==> config.mk <==
export PLATFORM = asap7
export DESIGN_NAME = score_keeper_flat
export DESIGN_NICKNAME = d
export VERILOG_FILES = /design/src/rtl/score_keeper_pkg.sv /design/src/rtl/score_keeper_if.sv /design/src/rtl/score_keeper_bcd_digit_add.sv /design/src/rtl/score_keeper.sv /design/src/flat_wrapper.sv
export SDC_FILE = /design/constraint.sdc
export NUM_CORES = 1
export LEC_CHECK = 0
export BUFFER_PORTS_ARGS = -buffer_cell BUFx4_ASAP7_75t_R
export CORE_MARGIN = 1.5
export CORE_UTILIZATION = 55
export CORNER = BC
export DETAILED_ROUTE_END_ITERATION = 7
export PLACE_DENSITY = 0.79
export SLEW_MARGIN = 20
export SYNTH_ARGS = -nofsm -noshare
export SYNTH_HDL_FRONTEND = slang
export SYNTH_HIERARCHICAL = 1
export SYNTH_MINIMUM_KEEP_SIZE = 0
export SYNTH_SLANG_ARGS = --single-unit
==> constraint.sdc <==
# times in ps, capacitances in fF
create_clock -name clk -period 400 [get_ports clk]
set_clock_uncertainty 10 [all_clocks]
set_input_delay 20 -clock clk [delete_from_list [all_inputs] [get_ports clk]]
set_output_delay 20 -clock clk [all_outputs]
set_load 1 [all_outputs]
==> src/rtl/score_keeper_pkg.sv <==
// Shared asteroids-game types: BCD score layout, award constants and the
// score-keeper sequencer states.
package asteroids;

  localparam int SCORE_DIGITS = 6;

  typedef logic [3:0] bcd_digit_t;
  typedef bcd_digit_t [SCORE_DIGITS-1:0] score_t;

  localparam logic [8:0] PTS_SMALL  = 9'h020;
  localparam logic [8:0] PTS_MEDIUM = 9'h050;
  localparam logic [8:0] PTS_LARGE  = 9'h100;

  localparam score_t SCORE_MAX = 24'h999999;

  typedef enum logic [1:0] {
    S_IDLE,
    S_ADD,
    S_COMMIT
  } sk_state_e;

endpackage

==> src/rtl/score_keeper_if.sv <==
// Award/score bundle between the game logic (master) and the score keeper
// (slave).
interface score_keeper_if;
  import asteroids::*;

  logic [8:0] ast_points;
  logic       new_game;
  logic       game_over;
  score_t     score;
  score_t     high_score;
  logic       extra_life;
  logic       busy;
  logic       points_dropped;

  modport master (
    output ast_points, new_game, game_over,
    input  score, high_score, extra_life, busy, points_dropped
  );

  modport slave (
    input  ast_points, new_game, game_over,
    output score, high_score, extra_life, busy, points_dropped
  );

endinterface

==> src/rtl/score_keeper_bcd_digit_add.sv <==
// Single-digit BCD adder; the score keeper walks it across all six digits.
module bcd_digit_add
  import asteroids::*;
(
  input  bcd_digit_t a,
  input  bcd_digit_t b,
  input  logic       cin,
  output bcd_digit_t sum,
  output logic       cout
);

  logic [4:0] raw;

  always_comb begin
    raw = {1'b0, a} + {1'b0, b} + {4'd0, cin};
    if (raw > 5'd9) begin
      sum  = raw[3:0] + 4'd6;
      cout = 1'b1;
    end else begin
      sum  = raw[3:0];
      cout = 1'b0;
    end
  end

endmodule

==> src/rtl/score_keeper.sv <==
// Queues asteroid awards and adds them to the BCD score one digit per cycle,
// tracking high score, bonus lives and lost awards.
module score_keeper
  import asteroids::*;
#(
  parameter int FIFO_DEPTH  = 4,
  parameter int BONUS_DIGIT = 4
) (
  input  logic           clk,
  input  logic           reset,
  score_keeper_if.slave  bus
);

  localparam int PTR_W = (FIFO_DEPTH > 1) ? $clog2(FIFO_DEPTH) : 1;
  localparam int CNT_W = PTR_W + 1;
  localparam logic [CNT_W-1:0] FULL_CNT   = CNT_W'(FIFO_DEPTH);
  localparam logic [2:0]       LAST_DIGIT = 3'(SCORE_DIGITS - 1);

  logic [8:0]       fifo_q [FIFO_DEPTH];
  logic [PTR_W-1:0] wr_ptr_q, wr_ptr_d;
  logic [PTR_W-1:0] rd_ptr_q, rd_ptr_d;
  logic [CNT_W-1:0] count_q, count_d;

  sk_state_e  state_q, state_d;
  score_t     operand_q, operand_d;
  score_t     shadow_q, shadow_d;
  score_t     score_q, score_d;
  score_t     high_q, high_d;
  score_t     committed;
  logic       carry_q, carry_d;
  logic [2:0] digit_q, digit_d;
  logic       life_q, life_d;
  logic       dropped_q, dropped_d;

  logic       push_req, push_ok, pop;
  bcd_digit_t add_sum;
  logic       add_cout;

  bcd_digit_add u_add (
    .a    (score_q[digit_q]),
    .b    (operand_q[digit_q]),
    .cin  (carry_q),
    .sum  (add_sum),
    .cout (add_cout)
  );

  // Pops only use the registered count, so a fresh push is never consumed in the same cycle.
  always_comb begin
    pop      = (state_q == S_IDLE) && (count_q != '0);
    push_req = (bus.ast_points != '0) && !bus.game_over && !bus.new_game;
    push_ok  = push_req && ((count_q != FULL_CNT) || pop);
  end

  assign committed = carry_q ? SCORE_MAX : shadow_q;

  always_comb begin
    state_d   = state_q;
    operand_d = operand_q;
    shadow_d  = shadow_q;
    score_d   = score_q;
    high_d    = high_q;
    carry_d   = carry_q;
    digit_d   = digit_q;
    life_d    = 1'b0;
    dropped_d = dropped_q;
    wr_ptr_d  = wr_ptr_q;
    rd_ptr_d  = rd_ptr_q;
    count_d   = count_q;

    unique case (state_q)
      S_IDLE: begin
        if (pop) begin
          operand_d = score_t'({15'd0, fifo_q[rd_ptr_q]});
          carry_d   = 1'b0;
          digit_d   = 3'd0;
          state_d   = S_ADD;
        end
      end
      S_ADD: begin
        shadow_d[digit_q] = add_sum;
        carry_d           = add_cout;
        digit_d           = digit_q + 3'd1;
        if (digit_q == LAST_DIGIT) begin
          state_d = S_COMMIT;
        end
      end
      S_COMMIT: begin
        score_d = committed;
        life_d  = (committed[BONUS_DIGIT] != score_q[BONUS_DIGIT]);
        if (committed > high_q) begin
          high_d = committed;
        end
        state_d = S_IDLE;
      end
      default: state_d = S_IDLE;
    endcase

    if (push_ok) begin
      wr_ptr_d = wr_ptr_q + 1'b1;
    end
    if (pop) begin
      rd_ptr_d = rd_ptr_q + 1'b1;
    end
    unique case ({push_ok, pop})
      2'b10:   count_d = count_q + 1'b1;
      2'b01:   count_d = count_q - 1'b1;
      default: count_d = count_q;
    endcase
    if (push_req && !push_ok) begin
      dropped_d = 1'b1;
    end

    // A new game abandons everything in flight but keeps the high score.
    if (bus.new_game) begin
      score_d   = '0;
      high_d    = high_q;
      state_d   = S_IDLE;
      wr_ptr_d  = '0;
      rd_ptr_d  = '0;
      count_d   = '0;
      dropped_d = 1'b0;
      life_d    = 1'b0;
    end
  end

  always_ff @(posedge clk) begin
    if (reset) begin
      state_q   <= S_IDLE;
      operand_q <= '0;
      shadow_q  <= '0;
      score_q   <= '0;
      high_q    <= '0;
      carry_q   <= 1'b0;
      digit_q   <= 3'd0;
      life_q    <= 1'b0;
      dropped_q <= 1'b0;
      wr_ptr_q  <= '0;
      rd_ptr_q  <= '0;
      count_q   <= '0;
    end else begin
      state_q   <= state_d;
      operand_q <= operand_d;
      shadow_q  <= shadow_d;
      score_q   <= score_d;
      high_q    <= high_d;
      carry_q   <= carry_d;
      digit_q   <= digit_d;
      life_q    <= life_d;
      dropped_q <= dropped_d;
      wr_ptr_q  <= wr_ptr_d;
      rd_ptr_q  <= rd_ptr_d;
      count_q   <= count_d;
    end
  end

  always_ff @(posedge clk) begin
    if (!reset && push_ok) begin
      fifo_q[wr_ptr_q] <= bus.ast_points;
    end
  end

  assign bus.score          = score_q;
  assign bus.high_score     = high_q;
  assign bus.extra_life     = life_q;
  assign bus.points_dropped = dropped_q;
  assign bus.busy           = (count_q != '0) || (state_q != S_IDLE);

endmodule

==> src/flat_wrapper.sv <==
// flat-port wrapper written by rule: the top's interface ports become plain ports
module score_keeper_flat import asteroids::*;
#(
  parameter int FIFO_DEPTH  = 4,
  parameter int BONUS_DIGIT = 4
)
  (clk, reset, bus_ast_points, bus_new_game, bus_game_over, bus_score, bus_high_score, bus_extra_life, bus_busy, bus_points_dropped);
  score_keeper_if bus_i ();
  input  logic clk;
  input  logic reset;
  input wire logic [$bits(bus_i.ast_points)-1:0] bus_ast_points;
  input wire logic [$bits(bus_i.new_game)-1:0] bus_new_game;
  input wire logic [$bits(bus_i.game_over)-1:0] bus_game_over;
  output wire logic [$bits(bus_i.score)-1:0] bus_score;
  output wire logic [$bits(bus_i.high_score)-1:0] bus_high_score;
  output wire logic [$bits(bus_i.extra_life)-1:0] bus_extra_life;
  output wire logic [$bits(bus_i.busy)-1:0] bus_busy;
  output wire logic [$bits(bus_i.points_dropped)-1:0] bus_points_dropped;
  assign bus_i.ast_points = bus_ast_points;
  assign bus_i.new_game = bus_new_game;
  assign bus_i.game_over = bus_game_over;
  assign bus_score = bus_i.score;
  assign bus_high_score = bus_i.high_score;
  assign bus_extra_life = bus_i.extra_life;
  assign bus_busy = bus_i.busy;
  assign bus_points_dropped = bus_i.points_dropped;
  score_keeper #(.FIFO_DEPTH(FIFO_DEPTH), .BONUS_DIGIT(BONUS_DIGIT)) u_core (.clk(clk), .reset(reset), .bus(bus_i));
endmodule
==> results.json <==
{
  "cpMaxStageDelayCell": "FAx1",
  "quantity_of_hold_fixing_buffers_added_after_cts": 45,
  "ant_nets": 0,
  "post_cts.resized_instances": 0,
  "final_common_cell": "DFFHQNx1",
  "number_of_vias_per_cell": 7.68,
  "grt_setup_unrepaired": "no",
  "clock-root-buffer": "BUFx4",
  "post_synth_instance_area_um2": 110,
  "predominant_post_synthesis_flop_cell": "DFFHQNx1",
  "first_pass_grt_wire_length_um": 3740,
  "postLayoutCoreUtil_pct": 63.6,
  "syn-num-nets": 904,
  "top_signal_layer_used": "M5",
  "synth.distinct_cells": 36,
  "placed_cells_incl_taps": 1001,
  "setup_viol": 0,
  "dpl.hpwl_um": 1670,
  "dieArea_um2": 293,
  "grt.total_usage_pct": 9.65,
  "cellPowerDensity_nw_per_um2": 9960,
  "clock.fmax_mhz": 2640,
  "critical_path_start_type": "flip-flop",
  "maxSlewHeadroom_pct": 34.3,
  "antenna_diodes": 0,
  "insertion_delay_ps": 62,
  "worst_vdd_rail_ir_drop_mv": 3.91,
  "postLayoutCellArea_um2": 123,
  "dr_total_vias": 8274,
  "cts_max_path_buffers": 2,
  "post-synth-top-area-fraction_pct": 35.1,
  "cts.sink_count": 132,
  "largest_net_degree_at_the_start_of_global_routing": 46,
  "gp_routability_congestion": 0.596,
  "globalRouteOverflowTotal": 0,
  "die_h_um": 17.1,
  "most_used_cells_in_the_layout_excluding_fill_and_tap_cells": "DFFHQNx1, INVx1, AO21x1, OA211x2, NOR2x1",
  "cts.reportedPaths.clkPinSlew_ps": 13,
  "final_hold_viol_count": 0,
  "start_util_pct": 56.4,
  "report.final.slew_viol_count": 0,
  "final.setup.tns_ps": 0,
  "synthDominantAreaCellType": "DFFHQNx1",
  "worst_pin_slew_ps": 210,
  "finalCritPeriodShare_pct": 94.7,
  "worst-r2r-setup-slack_ps": 21,
  "finalWorstPathRequiredPeriod_ps": 379,
  "ctsHtreeMaxLevel": 4,
  "tritoncts": "built",
  "m4WireLength_um": 216,
  "synthesis_stage_register_bit_count": 132,
  "firstDrtPassIters": 4,
  "static-leakage-power_uw": 0.0863,
  "timing.critical_path.fanout_max": 8,
  "async_set_or_reset_flop_fraction_in_the_synthesized_netlist_pct": 0,
  "nets": 979,
  "filler_cell_count": 1005,
  "fp.dieW_um": 17.1,
  "cap_viol_max_count": 0,
  "required_ps": 442,
  "portBuffers": 63,
  "critical_path.most_common_cell": "INVx1",
  "placement.cell_area_um2": 115,
  "critical-path-max-stage-delay_ps": 63,
  "cts.repair_timing.setup_buffer_count": 0,
  "seq_area_frac_synth_pct": 35.1,
  "synth_warn": 34,
  "m3_length_um": 1190,
  "timing.critical_path.cells": "BUFx3, INVx1, AND3x1, OA21x2, FAx1, INVx1, MAJx2, MAJx2, FAx1, BUFx3, INVx1, AND3x1, OR2x2, OA211x2",
  "post_syn_instances": 888,
  "fp.coreArea_um2": 194,
  "post_synth_main_area_contributors": "DFFHQNx1, OA211x2, AO21x1",
  "end_kind": "flip-flop",
  "io_pins": 64,
  "hold_path_class": "input pin to flip-flop",
  "routed_wirelength_um": 2380,
  "outcome": "finished clean",
  "crit_arrival_ps": 421,
  "timing.setup.critical_path_class": "flip-flop to flip-flop",
  "drc": 0,
  "syn_area_per_cell_um2": 0.123,
  "site_row_count": 51,
  "post_drt_wl_per_cell_um": 2.21,
  "area_delta_synth_final_pct": 12.8,
  "post_route_cells_drive_above_1_share_pct": 35.6,
  "wl_m2_um": 913,
  "stdcell_count": 1078,
  "clock_buffers_created_by_tritoncts": 17,
  "via_count_of_the_first_global_routing_pass": 7274,
  "detailedRoute.firstIterationViolations": 233
}
-- where the power goes --
group | leakage (uW) | switching [uW] | internal, uW | total (uW)
clock network | 0.00449 | 235 | 284 | 519
logic | 0.0610 | 74.0 | 79.8 | 154
registers | 0.0208 | 20.5 | 537 | 558
total | 0.0863 | 330 | 901 | 1230
-- registers in the layout, indices dropped and copies added, names as in the netlist, 2 cells and up --
| name | flops |
|---|---|
| u_core/operand_q | 9 |
| u_core/digit_q | 3 |
| u_core/rd_ptr_q | 2 |
| u_core/state_q | 2 |
| u_core/count_q | 3 |
| u_core/wr_ptr_q | 2 |
| u_core/bus.high_score | 24 |
| u_core/shadow_q | 24 |
| u_core/fifo_q | 36 |
| u_core/bus.score | 24 |
-- worst paths after layout --
kind	from	end	cells past startpoint
worst max-delay path	u_core/digit_q[1]$_SDFFE_PP0P_	u_core/shadow_q[7]$_SDFFE_PP0P_	14
worst min-delay path	bus_ast_points[4]	u_core/fifo_q[1][4]$_DFFE_PP_	5
worst max register to register	u_core/digit_q[1]$_SDFFE_PP0P_	u_core/shadow_q[7]$_SDFFE_PP0P_	14
worst min register to register	u_core/operand_q[1]$_SDFFE_PP0P_	u_core/operand_q[1]$_SDFFE_PP0P_	1
-- area by class of cell --
type	instances	area (um2)	area share, %
Clock inverter	12	1.39	1.12
Clock buffer	20	3.79	3.07
Tap cell	102	2.97	2.41
Timing Repair Buffer	121	11.0	8.88
Sequential cell	132	38.5	31.2
Inverter	105	4.62	3.74
Multi-Input combinational cell	586	61.3	49.6
-- critical path, delay by kind of cell (launching register included) --
kind	cells	cell delay, ps
DFF	1	56
AOI/OAI and AO/OA	2	40
buffers and inverters	5	84
adders and majority gates	4	123
and+or+nand+nor	3	53
-- metrics by stage --
stage / power [uW] / hold WS (ps) / worst slack [ps]
after floorplan: 697 / 13.6 / 8.31
after global placement: 713 / 26.4 / 28.6
after detailed placement: 715 / 26.5 / 22.5
after CTS: 1230 / 4.70 / 23.2
after global routing: 1260 / 3.58 / 11.4
final: 1230 / 6.66 / 21.0
-- logic make-up (layout without fill, tap and decap cells) --
family          Yosys count  count (layout)  synth area share [%]
compound gates          297             297                  30.5
xor+xnor                 21              21                  3.09
fa+ha+maj                 9               9                  1.28
buf+inv                 170             258                  8.91
flops                   132             132                  35.1
simple gates            259             259                  21.1
-- per-layer routing --
layer	up-vias	GRT usage, %
M7	-	0
M6	0	0
M5	0	2.50
M4	73	2.81
M3	507	19.4
M2	4484	22.1
M1	3210	-
-- synthesized netlist by cell type (11+ instances only) --
library cell / count
BUFx2: 46
NAND2x1: 70
DFFHQNx1: 132
OAI21x1: 11
AND2x2: 30
AOI221x1: 13
INVx1: 103
AO22x1: 14
BUFx3: 17
AO21x1: 103
OR3x1: 29
AO32x1: 12
XNOR2x2: 16
OA211x2: 88
OA21x2: 34
AND3x1: 24
NOR2x1: 82
Power figures use the tool's default switching activity.
